`src/rtl/mips_pkg.sv`:
```
`default_nettype none
// ============================================================
// mips_pkg : shared types and constants for the fetch stage
// Rev 1.0
// ============================================================
package mips_pkg;

  localparam logic [31:0] NOP_INSTR  = 32'h0000_0000;
  localparam int          WORD_BYTES = 4;

  typedef enum logic [1:0] {
    BOOT  = 2'd0,
    FETCH = 2'd1,
    HOLD  = 2'd2
  } fetch_state_e;

endpackage
`default_nettype wire

```
`src/rtl/if_skid_buf.sv`:
```
`default_nettype none
// ============================================================
// if_skid_buf : one-entry {pc, instr} buffer, load/drain/clear
// Rev 1.0
// ============================================================
module if_skid_buf
  import mips_pkg::*;
#(
  parameter int ADDR_W = 32
) (
  input  logic              clk,
  input  logic              rst,
  input  logic              i_load,
  input  logic              i_drain,
  input  logic              i_clear,
  input  logic [ADDR_W-1:0] i_pc,
  input  logic [31:0]       i_instr,
  output logic              o_valid,
  output logic [ADDR_W-1:0] o_pc,
  output logic [31:0]       o_instr
);

  logic              r_valid;
  logic [ADDR_W-1:0] r_pc;
  logic [31:0]       r_instr;

  always_ff @(posedge clk) begin
    if (rst) begin
      r_valid <= 1'b0;
      r_pc    <= '0;
      r_instr <= NOP_INSTR;
    end else begin
      if (i_clear || i_drain) begin
        r_valid <= 1'b0;
      end else if (i_load) begin
        r_valid <= 1'b1;
      end
      if (i_load) begin
        r_pc    <= i_pc;
        r_instr <= i_instr;
      end
    end
  end

  assign o_valid = r_valid;
  assign o_pc    = r_pc;
  assign o_instr = r_instr;

endmodule
`default_nettype wire

```
`src/rtl/if_fetch_stage.sv`:
```
`default_nettype none
// ============================================================
// if_fetch_stage : PC owner, imem req/ack fetch, stall/redirect
// Rev 1.0
// ============================================================
module if_fetch_stage
  import mips_pkg::*;
#(
  parameter int                ADDR_W   = 32,
  parameter logic [ADDR_W-1:0] RESET_PC = '0
) (
  input  logic              clk,
  input  logic              rst,
  output logic              o_imem_req,
  output logic [ADDR_W-1:0] o_imem_addr,
  input  logic              i_imem_ack,
  input  logic [31:0]       i_imem_rdata,
  input  logic              i_stall,
  input  logic              i_redirect,
  input  logic [ADDR_W-1:0] i_redirect_pc,
  output logic [ADDR_W-1:0] o_if_pc,
  output logic [ADDR_W-1:0] o_if_pc4,
  output logic [31:0]       o_if_instr,
  output logic              o_if_valid
);

  localparam logic [ADDR_W-1:0] c_word_step  = ADDR_W'(WORD_BYTES);
  localparam logic [ADDR_W-1:0] c_align_mask = ADDR_W'(WORD_BYTES - 1);

  fetch_state_e      r_state, w_state_nxt;
  logic [ADDR_W-1:0] r_pc, r_addr, r_if_pc, r_if_pc4;
  logic [31:0]       r_if_instr;
  logic              r_req, r_squash, r_if_valid;

  logic [ADDR_W-1:0] w_pc_nxt, w_addr_nxt, w_if_pc_nxt, w_if_pc4_nxt, w_tgt;
  logic [31:0]       w_if_instr_nxt;
  logic              w_squash_nxt, w_if_valid_nxt, w_ack, w_free;
  logic              w_skid_load, w_skid_drain, w_skid_clear, w_skid_valid;
  logic [ADDR_W-1:0] w_skid_pc;
  logic [31:0]       w_skid_instr;

  assign w_ack  = i_imem_ack && r_req;
  assign w_free = !(r_if_valid && i_stall);
  assign w_tgt  = i_redirect_pc & ~c_align_mask;

  always_ff @(posedge clk) begin
    if (rst) r_state <= BOOT;
    else     r_state <= w_state_nxt;
  end

  always_comb begin
    w_state_nxt = r_state;
    case (r_state)
      BOOT:    w_state_nxt = FETCH;
      FETCH:   if (!i_redirect && w_ack && !r_squash && !w_free) w_state_nxt = HOLD;
      HOLD:    if (i_redirect || w_free) w_state_nxt = FETCH;
      default: w_state_nxt = BOOT;
    endcase
  end

  // r_pc holds the pending redirect target while a squashed request drains
  always_comb begin
    w_pc_nxt       = r_pc;
    w_addr_nxt     = r_addr;
    w_squash_nxt   = r_squash;
    w_if_pc_nxt    = r_if_pc;
    w_if_pc4_nxt   = r_if_pc4;
    w_if_instr_nxt = r_if_instr;
    w_if_valid_nxt = r_if_valid;
    w_skid_load    = 1'b0;
    w_skid_drain   = 1'b0;
    w_skid_clear   = 1'b0;
    case (r_state)
      BOOT: begin
        if (i_redirect) begin
          w_pc_nxt       = w_tgt;
          w_addr_nxt     = w_tgt;
          w_if_valid_nxt = 1'b0;
          w_if_instr_nxt = NOP_INSTR;
        end else begin
          w_addr_nxt = r_pc;
        end
      end
      FETCH: begin
        if (i_redirect) begin
          w_pc_nxt       = w_tgt;
          w_if_valid_nxt = 1'b0;
          w_if_instr_nxt = NOP_INSTR;
          if (w_ack) begin
            w_addr_nxt   = w_tgt;
            w_squash_nxt = 1'b0;
          end else begin
            w_squash_nxt = 1'b1;
          end
        end else if (w_ack && r_squash) begin
          w_addr_nxt   = r_pc;
          w_squash_nxt = 1'b0;
        end else if (w_ack && w_free) begin
          w_if_pc_nxt    = r_addr;
          w_if_pc4_nxt   = r_addr + c_word_step;
          w_if_instr_nxt = i_imem_rdata;
          w_if_valid_nxt = 1'b1;
          w_addr_nxt     = r_addr + c_word_step;
        end else if (w_ack) begin
          w_skid_load = 1'b1;
        end else if (w_free) begin
          w_if_valid_nxt = 1'b0;
        end
      end
      HOLD: begin
        if (i_redirect) begin
          w_skid_clear   = 1'b1;
          w_pc_nxt       = w_tgt;
          w_addr_nxt     = w_tgt;
          w_squash_nxt   = 1'b0;
          w_if_valid_nxt = 1'b0;
          w_if_instr_nxt = NOP_INSTR;
        end else if (w_free) begin
          w_skid_drain   = 1'b1;
          w_if_pc_nxt    = w_skid_pc;
          w_if_pc4_nxt   = w_skid_pc + c_word_step;
          w_if_instr_nxt = w_skid_instr;
          w_if_valid_nxt = w_skid_valid;
          w_addr_nxt     = w_skid_pc + c_word_step;
        end
      end
      default: ;
    endcase
  end

  always_ff @(posedge clk) begin
    if (rst) begin
      r_pc       <= RESET_PC;
      r_addr     <= RESET_PC;
      r_req      <= 1'b0;
      r_squash   <= 1'b0;
      r_if_pc    <= RESET_PC;
      r_if_pc4   <= RESET_PC + c_word_step;
      r_if_instr <= NOP_INSTR;
      r_if_valid <= 1'b0;
    end else begin
      r_pc       <= w_pc_nxt;
      r_addr     <= w_addr_nxt;
      r_req      <= (w_state_nxt == FETCH);
      r_squash   <= w_squash_nxt;
      r_if_pc    <= w_if_pc_nxt;
      r_if_pc4   <= w_if_pc4_nxt;
      r_if_instr <= w_if_instr_nxt;
      r_if_valid <= w_if_valid_nxt;
    end
  end

  if_skid_buf #(.ADDR_W(ADDR_W)) u_skid (
    .clk     (clk),
    .rst     (rst),
    .i_load  (w_skid_load),
    .i_drain (w_skid_drain),
    .i_clear (w_skid_clear),
    .i_pc    (r_addr),
    .i_instr (i_imem_rdata),
    .o_valid (w_skid_valid),
    .o_pc    (w_skid_pc),
    .o_instr (w_skid_instr)
  );

  assign o_imem_req  = r_req;
  assign o_imem_addr = r_addr;
  assign o_if_pc     = r_if_pc;
  assign o_if_pc4    = r_if_pc4;
  assign o_if_instr  = r_if_instr;
  assign o_if_valid  = r_if_valid;

endmodule
`default_nettype wire
```
`config.mk`:
```
export PLATFORM = asap7
export DESIGN_NAME = if_fetch_stage
export DESIGN_NICKNAME = d
export VERILOG_FILES = /design/src/rtl/mips_pkg.sv /design/src/rtl/if_skid_buf.sv /design/src/rtl/if_fetch_stage.sv
export SDC_FILE = /design/constraint.sdc
export NUM_CORES = 1
export LEC_CHECK = 0
export BUFFER_PORTS_ARGS = -buffer_cell BUFx4_ASAP7_75t_R
export CAP_MARGIN = 20
export CORE_ASPECT_RATIO = 0.6
export CORE_MARGIN = 1
export CORE_UTILIZATION = 61
export CORNER = BC
export CTS_CLUSTER_DIAMETER = 20
export CTS_CLUSTER_SIZE = 28
export DETAILED_ROUTE_END_ITERATION = 6
export HOLD_SLACK_MARGIN = 5.0
export PLACE_DENSITY = 0.94
export SLEW_MARGIN = 30
export SYNTH_ARGS = -nofsm -noshare
export SYNTH_HDL_FRONTEND = slang
export SYNTH_HIERARCHICAL = 1
export SYNTH_MINIMUM_KEEP_SIZE = 0
export SYNTH_SLANG_ARGS = --single-unit
export TNS_END_PERCENT = 20
```
`constraint.sdc`:
```
# times in ps, capacitances in fF
create_clock -name clk -period 417 [get_ports clk]
set_input_delay 41.7 -clock clk [delete_from_list [all_inputs] [get_ports clk]]
set_output_delay 41.7 -clock clk [all_outputs]
set_load 0.5 [all_outputs]
```
==> flow_summary.yaml, run 1 <==
run_status:
  run_status: "finished, final reports clean"
power:
  p_total_w: 0.001804
  static-leakage-power_nw: 132.6
  power_density_nw_per_um2: 8573
  peakVddDrop_mv: 3.518
die:
  area_of_the_core_sq_um: 298.6
  floorplan.die.width_um: 24.61
  die_y_um: 15.57
  initial_standard_cell_utilization_of_the_core: 0.6266
  floorplan.io_pins: 199
  dieArea_sq_um: 383.1
  fp-row-count: 49
detailed_routing:
  detail_route_antenna_nets: 0
  drt_first_pass_iters: 4
  routedWlPerCell_um: 2.599
  total_wire_length_after_detailed_routing_mm: 4.506
  detail_route.vias_per_cell: 8.343
  drt-initial-drc-count: 400
  detailroute.via_count: 14470
  route.detailed.drc: 0
job:
  max_cap_viol_count: 0
worst_setup_path:
  required_time_of_the_critical_path_ps: 464
  worst_path_largest_cell_delay_ps: 68
  timing_worst_setup_path_type: "reg -> reg"
  critical_path_peak_fanout: 63
  worst_ep_arrival_time_ps: 390
  critical-path-slowest-cell: "DFFHQNx1"
  setup.worst_path.end_class: "flop"
  cell_chain_of_the_critical_path: "INVx1 -> AND2x2 -> BUFx3 -> OA21x2 -> OA33x2 -> AND3x1 -> AOI211x1"
  worstSetupStartpointType: "flop"
hold_path:
  hp-class: "in -> reg"
global_routing:
  overall_global_routing_usage: 0.1373
  grt_pass1_vias: 12940
  grt_start_max_net_pins: 64
  first_pass_grt_wire_length_mm: 6.863
  overflow: 0
yosys:
  syn_avg_cell_area_sq_um: 0.1274
  synthesis.yosys.warnings: 33
  yosys_most_used_dff: "DFFHQNx1"
  synth_seq_cells: 227
  syn-instance-count: 1469
  synth.net_count: 1538
  synth_cell_type_count: 40
  synthesis.area_sq_um: 187.1
  simple_gate_share_of_the_synthesized_area: 0.1948
  synth-adder-area-share: 0
  synth_compound_gate_area_share: 0.3029
  synth_xor_area_frac: 0.04114
  register_area_share_after_synthesis: 0.3537
  synth_async_sr_flop_share: 0
  synth_comb_area_leader: "compound AO/OA/AOI/OAI gates"
cts:
  cts_setup_buffers: 0
  clk-insertion-delay-late_ps: 63
  postCtsResizedCells: 0
  cts_hold_repair.buffers: 41
  cts_sinks: 227
  cts.path.max_buffers: 3
  clkTransAtPathRegs_ps: 17
  root_buffer: "BUFx8"
  cts-htree-levels: 1
  clock_tree_from_tritoncts: "built"
  cts_inserted_buffers: 12
layout:
  antenna_cell_count: 0
  fillerInstances: 1455
  synthToLayoutAreaGrowth_pct: 12.45
  drive_gt1_frac: 0.3991
  finish.net_count: 1705
timing:
  finalHoldWorstSlack_ps: 5.726
  grt_setup_unrepaired: "no"
  post-route-worst-setup-slack_ps: 74.27
  setup-tns-final_ps: 0
  maxSlewHeadroom: 0.4002
  max_freq_mhz: 2918
  timing.final.max_slew_violations: 0
  period_minus_slack_ps: 342.7
  clock-skew-final_ps: 6.866
  max_slew.worst_pin.slew_ps: 191.9
  final.period_utilization: 0.8219
  setup_violations: 0
  number_of_hold_slack_violations_in_the_final_timing_report: 0
place:
  place.detailed.hpwl_mm: 3.151
  globalplace.congestion: 0.6381
  place_worst_setup_slack_ps: 94.49
  placement.io_buffers: 196
## placed cells by master (no fill, tap or decap), types with 37 or more instances in the layout
| cell type | Yosys | final |
|---|---|---|
| XNOR2x2 | 37 | 37 |
| AOI21x1 | 76 | 76 |
| AOI211x1 | 44 | 44 |
| INVx1 | 219 | 218 |
| DFFHQNx1 | 227 | 227 |
| AO221x1 | 49 | 49 |
| AO21x1 | 39 | 39 |
| OA211x2 | 133 | 133 |
| OA21x2 | 56 | 56 |
| BUFx2 | 94 | 59 |
| OR2x2 | 90 | 90 |
| BUFx4 | 0 | 196 |
| NAND2x1 | 166 | 166 |
## path summary, 6_finish.rpt
path / cells after the start / slack, ps / startpoint / end
max reg2reg: 7 / 74 / r_state[1]$_SDFF_PP0_ / o_imem_addr[6]$_SDFFE_PP0P_
min: 2 / 6 / i_redirect_pc[8] / r_pc[8]$_SDFFE_PP0P_
min reg2reg: 1 / 37 / u_skid/o_valid$_SDFFE_PP0P_ / u_skid/o_valid$_SDFFE_PP0P_
max: 7 / 74 / r_state[1]$_SDFF_PP0_ / o_imem_addr[6]$_SDFFE_PP0P_
## per-stage QoR
step	std cells	area (sq um)	utilization
global route	1734	210.4	0.7046
finish	1734	210.4	0.7046
CTS	1715	208.8	0.6992
floorplan	1469	187.1	-
detailed placement	1660	201.5	0.6748
global placement	1660	201.5	0.6748
## cells in the mapped netlist, drive strengths merged (24+ instances only)
library cell	number	area share
AO21	39	0.018
OA21	56	0.031
XNOR2	37	0.032
DFFHQN	227	0.35
BUF	123	0.056
INV	219	0.051
AND3	24	0.011
OR3	28	0.014
AOI211	44	0.041
OR2	91	0.043
OA211	133	0.083
AO221	49	0.038
AOI21	76	0.047
NAND2	166	0.078
## critical path, delay by kind of cell (launching register included)
kind / cells / cell delay (ps)
flip-flops: 1 / 68
AO/OA/AOI/OAI: 3 / 81
buffers and inverters: 2 / 87
AND/OR/NAND/NOR: 2 / 51
## registers in the layout (all words and copies together), names as in the netlist
register,count
u_skid/o_valid,1
r_state,2
o_if_pc4,30
r_pc,32
o_imem_addr,32
r_squash,1
u_skid/o_instr,32
o_if_pc,32
u_skid/o_pc,32
o_if_valid,1
o_if_instr,32
## report_power, final
group	leakage, nW	internal, W	switching [W]	total (W)
combinational	91.6	0.000189	0.000151	0.000340
sequential	36.9	0.000870	0.0000399	0.000910
clock	4.05	0.000260	0.000294	0.000554
total	133	0.00132	0.000485	0.00180
## cell families after synthesis
family                 count (synthesis)
flip-flops                           227
XOR/XNOR                              48
AO/OA/AOI/OAI                        450
buffers and inverters                342
AND/OR/NAND/NOR                      402
## routing by layer
layer / track usage / vias up / wire length (um)
M5: 0.02698 / 0 / 154
M1: - / 5370 / -
M4: 0.05443 / 182 / 747
M7: 0 / - / 0
M3: 0.2575 / 1308 / 2054
M2: 0.3328 / 7607 / 1549
M6: 0 / 0 / 0
## final cells by class
cell class | instances | area, sq um | share of cell area
clock buffer | 13 | 3.732 | 0.01774
timing repair buffer | 276 | 26.61 | 0.1265
inverter | 219 | 9.594 | 0.04559
tap | 98 | 2.858 | 0.01358
multi-input combinational | 900 | 100.9 | 0.4794
sequential | 227 | 66.19 | 0.3146
clock inverter | 1 | 0.5540 | 0.002633
Power figures use the tool's default switching activity.
==> inputs of run 2 (changes only) <==
Settings changed: CORE_UTILIZATION 61 to 53, PLACE_DENSITY 0.94 to 0.88.
Clock period 417 ps to 276 ps, I/O delays scaled along.
==> flow_summary.yaml, run 2 (synthesis gave the netlist of run 1 again) <==
worst_setup_path:
  worstSetupStartpointType: "flop"
  critical_path.endpoint: "o_if_pc4[24]$_SDFFE_PP0P_"
  r2r.worst_path.cells: 8
  worst_ep_arrival_time_ps: 304
  setup.reg_to_reg.worst_slack_ps: 20
  critical_path_peak_fanout: 8
  rr_startpoint: "u_skid/o_pc[3]$_SDFFE_PP0P_"
  required_time_of_the_critical_path_ps: 324
  setup.worst_path.end_class: "flop"
  critical_path.reg2reg.endpoint: "o_if_pc4[24]$_SDFFE_PP0P_"
  timing_worst_setup_path_type: "reg -> reg"
  worstSetupStartpoint: "u_skid/o_pc[3]$_SDFFE_PP0P_"
power:
  peakVddDrop_mv: 6.363
  power_density_nw_per_um2: 12580
  static-leakage-power_nw: 140.3
cts:
  clock_tree_from_tritoncts: "built"
  cts-htree-levels: 1
  cts_hold_repair.buffers: 133
  clk-insertion-delay-late_ps: 64
  root_buffer: "BUFx8"
  cts_setup_buffers: 0
  cts_sinks: 227
  postCtsResizedCells: 0
  clkTransAtPathRegs_ps: 18
  cts_inserted_buffers: 12
  cts.path.max_buffers: 3
detailed_routing:
  total_wire_length_after_detailed_routing_mm: 4.671
  detail_route_antenna_nets: 0
  detailroute.via_count: 15080
  route.detailed.drc: 0
  detail_route.vias_per_cell: 8.156
  routedWlPerCell_um: 2.526
  drt_first_pass_iters: 4
  drt-initial-drc-count: 501
timing:
  setup-tns-final_ps: 0
  maxSlewHeadroom: 0.5904
  max_freq_mhz: 3903
  timing.final.max_slew_violations: 0
  grt_setup_unrepaired: "no"
  number_of_hold_slack_violations_in_the_final_timing_report: 0
  max_slew.worst_pin.slew_ps: 131.1
  period_minus_slack_ps: 256.2
  clock-skew-final_ps: 8.140
  final.period_utilization: 0.9283
  setup_violations: 0
die:
  area_of_the_core_sq_um: 346.2
  floorplan.io_pins: 199
  die_y_um: 16.55
  dieArea_sq_um: 434.7
  floorplan.die.width_um: 26.26
  fp-row-count: 53
  initial_standard_cell_utilization_of_the_core: 0.5405
global_routing:
  first_pass_grt_wire_length_mm: 7.207
  overflow: 0
  grt_start_max_net_pins: 57
  grt_pass1_vias: 13670
  overall_global_routing_usage: 0.1258
place:
  globalplace.congestion: 0.6122
  placement.io_buffers: 196
  place.detailed.hpwl_mm: 3.272
  placed_cell_area_sq_um: 205.3
layout:
  most-common-layout-cells: "227 x DFFHQNx1, 218 x INVx1, 196 x BUFx4"
  fillerInstances: 1738
  final_common_cell: "DFFHQNx1"
  layout.area.seq_sq_um: 66.19
  antenna_cell_count: 0
  final_area_sq_um: 219.3
  footprint_of_the_multi_input_gates_sq_um: 100.9
  drive_gt1_frac: 0.4360
  synthToLayoutAreaGrowth_pct: 17.19
  finish.net_count: 1812
hold_path:
  hp-class: "in -> reg"
job:
  max_cap_viol_count: 0
run_status:
  run_status: "finished, final reports clean"
## run 2: changes by cell type in the layout (fill, tap and decap cells not counted), sizes merged
cell,delta
BUF,+107
## run 2: stage by stage
| step | instances | hold slack (ps) | total power (W) | setup WS, ps | utilization |
|---|---|---|---|---|---|
| after CTS | 1849 | 6.123 | 0.002756 | 27.48 | 0.6334 |
| after global placement | 1702 | 35.50 | 0.001908 | 25.13 | 0.5930 |
| final | 1849 | 7.679 | 0.002758 | 19.80 | 0.6334 |
| after floorplan | 1469 | 30.62 | 0.001743 | 20.17 | - |
| after global routing | 1849 | 5.310 | 0.002812 | 16.05 | 0.6334 |
| after detailed placement | 1702 | 36.20 | 0.001913 | 22.10 | 0.5930 |
## run 2: where the power goes
part	internal (W)	total [W]	switching (W)	leakage, nW
Combinational	0.000306	0.000549	0.000243	99.3
Sequential	0.00132	0.00137	0.0000524	36.9
Clock	0.000393	0.000842	0.000449	4.05
Total	0.00201	0.00276	0.000745	140
## run 2: metal layers
metal | routed length (um) | up-vias | part of all wire | track usage
M4 | 708 | 204 | 0.15 | 0.04683
M7 | 0 | - | 0 | 0
M3 | 2160 | 1280 | 0.46 | 0.2427
M2 | 1640 | 8000 | 0.35 | 0.3027
M5 | 153 | 13 | 0.033 | 0.02178
M6 | 8 | 0 | 0.0017 | 0
M1 | - | 5584 | - | -
## run 2: worst min-delay path by stage
stage                           startpoint                         endpoint  depth (start not counted)
4_1_cts                    i_imem_rdata[1]   u_skid/o_instr[1]$_SDFFE_PP0P_                          5
3_5_place_dp   u_skid/o_valid$_SDFFE_PP0P_      u_skid/o_valid$_SDFFE_PP0P_                          1
3_3_place_gp   u_skid/o_valid$_SDFFE_PP0P_      u_skid/o_valid$_SDFFE_PP0P_                          1
2_1_floorplan             i_imem_rdata[31]  u_skid/o_instr[31]$_SDFFE_PP0P_                          2
5_1_grt                    i_imem_rdata[5]   u_skid/o_instr[5]$_SDFFE_PP0P_                          5
6_report                  i_redirect_pc[5]      o_imem_addr[5]$_SDFFE_PP0P_                          5
## run 2: layout make-up
class / instances / share of cell area
clock buffer: 13 / 0.01702
tap: 106 / 0.01410
timing repair buffer: 383 / 0.1607
clock inverter: 1 / 0.002527
inverter: 219 / 0.04375
multi-input combinational: 900 / 0.4600
sequential: 227 / 0.3019
## run 2: worst max-delay path: stages, from the launching register on
cell and delay, ps:
DFFHQNx1 40, INVx1 24, AND5x1 50, BUFx3 26, AND2x2 21, AND4x1 27
XOR2x2 30, NAND2x1 8, AOI221x1 12
==> inputs of run 3 (changes only) <==
Settings changed: CORE_UTILIZATION 53 to 35, PLACE_DENSITY 0.88 to 0.66.
==> flow_summary.yaml, run 3 (synthesis gave the netlist of run 1 again) <==
power:
  p_seq_frac: 0.490
  peakVddDrop_mv: 5.472
  p_comb_frac: 0.203
  intPower_w: 0.002020
  static-leakage-power_nw: 142.6
  sw_frac_of_total: 0.2729
  power_density_nw_per_um2: 12460
  net-switching-power_w: 0.0007583
  clkPwrFrac: 0.307
global_routing:
  overflow: 0
  overall_global_routing_usage: 0.09269
  grt_pass1_vias: 13470
  grt_start_max_net_pins: 62
  first_pass_grt_wire_length_mm: 7.430
detailed_routing:
  m2_length_mm: 1.958
  wl_m4_um: 619
  drt_first_pass_iters: 4
  route.detailed.drc: 0
  total_wire_length_after_detailed_routing_mm: 5.078
  drt-initial-drc-count: 342
  detail_route.vias_per_cell: 7.815
  routedWlPerCell_um: 2.637
  detail_route_antenna_nets: 0
  detailroute.via_count: 15050
  m3_length_mm: 2.310
worst_setup_path:
  setup.reg_to_reg.worst_slack_ps: 5
  worstSetupStartpoint: "r_state[1]$_SDFF_PP0_"
  worstSetupStartpointType: "flop"
  required_time_of_the_critical_path_ps: 325
  worst_ep_arrival_time_ps: 320
  timing_worst_setup_path_type: "reg -> reg"
  setup.worst_path.end_class: "flop"
  rr_startpoint: "r_state[1]$_SDFF_PP0_"
  critical_path_peak_fanout: 43
timing:
  period_minus_slack_ps: 270.9
  setup-tns-final_ps: 0
  max_slew.worst_pin.slew_ps: 139.0
  clock-skew-final_ps: 9.253
  final.period_utilization: 0.9814
  timing.final.max_slew_violations: 0
  setup_violations: 0
  max_freq_mhz: 3692
  number_of_hold_slack_violations_in_the_final_timing_report: 0
  post-route-worst-setup-slack_ps: 5.138
  maxSlewHeadroom: 0.5656
  grt_setup_unrepaired: "no"
cts:
  cts.path.max_buffers: 3
  clkTransAtPathRegs_ps: 18
  clk-insertion-delay-late_ps: 66
  clock_tree_from_tritoncts: "built"
  cts_sinks: 227
  root_buffer: "BUFx8"
  postCtsResizedCells: 0
  cts_setup_buffers: 0
  cts_inserted_buffers: 12
  cts-htree-levels: 1
die:
  die_y_um: 19.91
  floorplan.io_pins: 199
  fp-row-count: 66
  floorplan.die.width_um: 31.85
  dieArea_sq_um: 634.1
  area_of_the_core_sq_um: 531.2
  initial_standard_cell_utilization_of_the_core: 0.3523
layout:
  final_common_cell: "DFFHQNx1"
  synthToLayoutAreaGrowth_pct: 19.19
  final_area_sq_um: 223.0
  footprint_of_the_multi_input_gates_sq_um: 101.0
  antenna_cell_count: 0
  drive_gt1_frac: 0.4409
  finish.net_count: 1829
  layout.area.seq_sq_um: 66.19
  finalCoreUtilization: 0.4199
  fillerInstances: 2550
  most-common-layout-cells: "227 x DFFHQNx1, 218 x INVx1, 196 x BUFx4"
hold_path:
  worst_hold_startpoint: "i_imem_rdata[6]"
  hp-class: "in -> reg"
place:
  globalplace.congestion: 0.5941
  placed_cell_area_sq_um: 207.8
  place.detailed.hpwl_mm: 3.597
  place_worst_setup_slack_ps: 12.03
  placement.io_buffers: 196
job:
  max_cap_viol_count: 0
run_status:
  run_status: "finished, final reports clean"
==> run 3: cell count changes in the layout (fill, tap and decap cells not counted), sizes merged <==
cell | previous run | this run
BUF | 396 | 412
OAI21 | 13 | 14
==> run 3: worst paths after layout <==
check                                                 endpoint  cells after the start
worst max-delay path               o_imem_addr[6]$_SDFFE_PP0P_                      8
worst min-delay path            u_skid/o_instr[6]$_SDFFE_PP0P_                      5
worst max register to register     o_imem_addr[6]$_SDFFE_PP0P_                      8
worst min register to register     u_skid/o_valid$_SDFFE_PP0P_                      1
==> run 3: cell type report <==
type / instances / area share
multi-input combinational: 901 / 0.4528
inverter: 219 / 0.04302
tap: 166 / 0.02170
timing repair buffer: 399 / 0.1664
clock buffer: 13 / 0.01674
sequential: 227 / 0.2968
clock inverter: 1 / 0.002484
==> run 3: timing repair <==
action | in CTS | in global routing
setup endpoints to repair | 0 | 2
endpoints found under the hold margin | 96 | 7
hold buffers | 137 | 7
==> run 3: power groups by stage <==
stage | logic [W] | clock network, W | registers, W
2_1_floorplan | 0.000344 | 0 | 0.00140
3_3_place_gp | 0.000518 | 0 | 0.00141
3_5_place_dp | 0.000520 | 0 | 0.00141
4_1_cts | 0.000564 | 0.000859 | 0.00136
5_1_grt | 0.000591 | 0.000891 | 0.00136
6_report | 0.000565 | 0.000852 | 0.00136
==> run 3: critical path, cell delays in order, from the launching register on <==
cell	delay [ps]
DFFHQNx1	49
INVx1	23
BUFx3	25
AND2x2	23
BUFx6f	19
OA21x2	33
OA33x2	28
AND3x1	14
AOI211x1	10
==> run 3: layer usage <==
layer / global-route usage / share of wire / vias to the layer above
M7: 0 / 0 / -
M6: 0.003874 / 0.0043 / 0
M5: 0.01353 / 0.033 / 8
M4: 0.03502 / 0.12 / 182
M3: 0.1796 / 0.45 / 1048
M2: 0.2209 / 0.39 / 8193
M1: - / - / 5620
==> run 3: metrics by stage <==
| stage | instances | total power (W) | hold slack, ps |
|---|---|---|---|
| after detailed placement | 1766 | 0.001926 | 35.58 |
| after global routing | 1926 | 0.002846 | 5.118 |
| after global placement | 1766 | 0.001924 | 35.61 |
| final | 1926 | 0.002779 | 6.177 |
| after CTS | 1917 | 0.002787 | 5.026 |
| after floorplan | 1469 | 0.001743 | 30.62 |
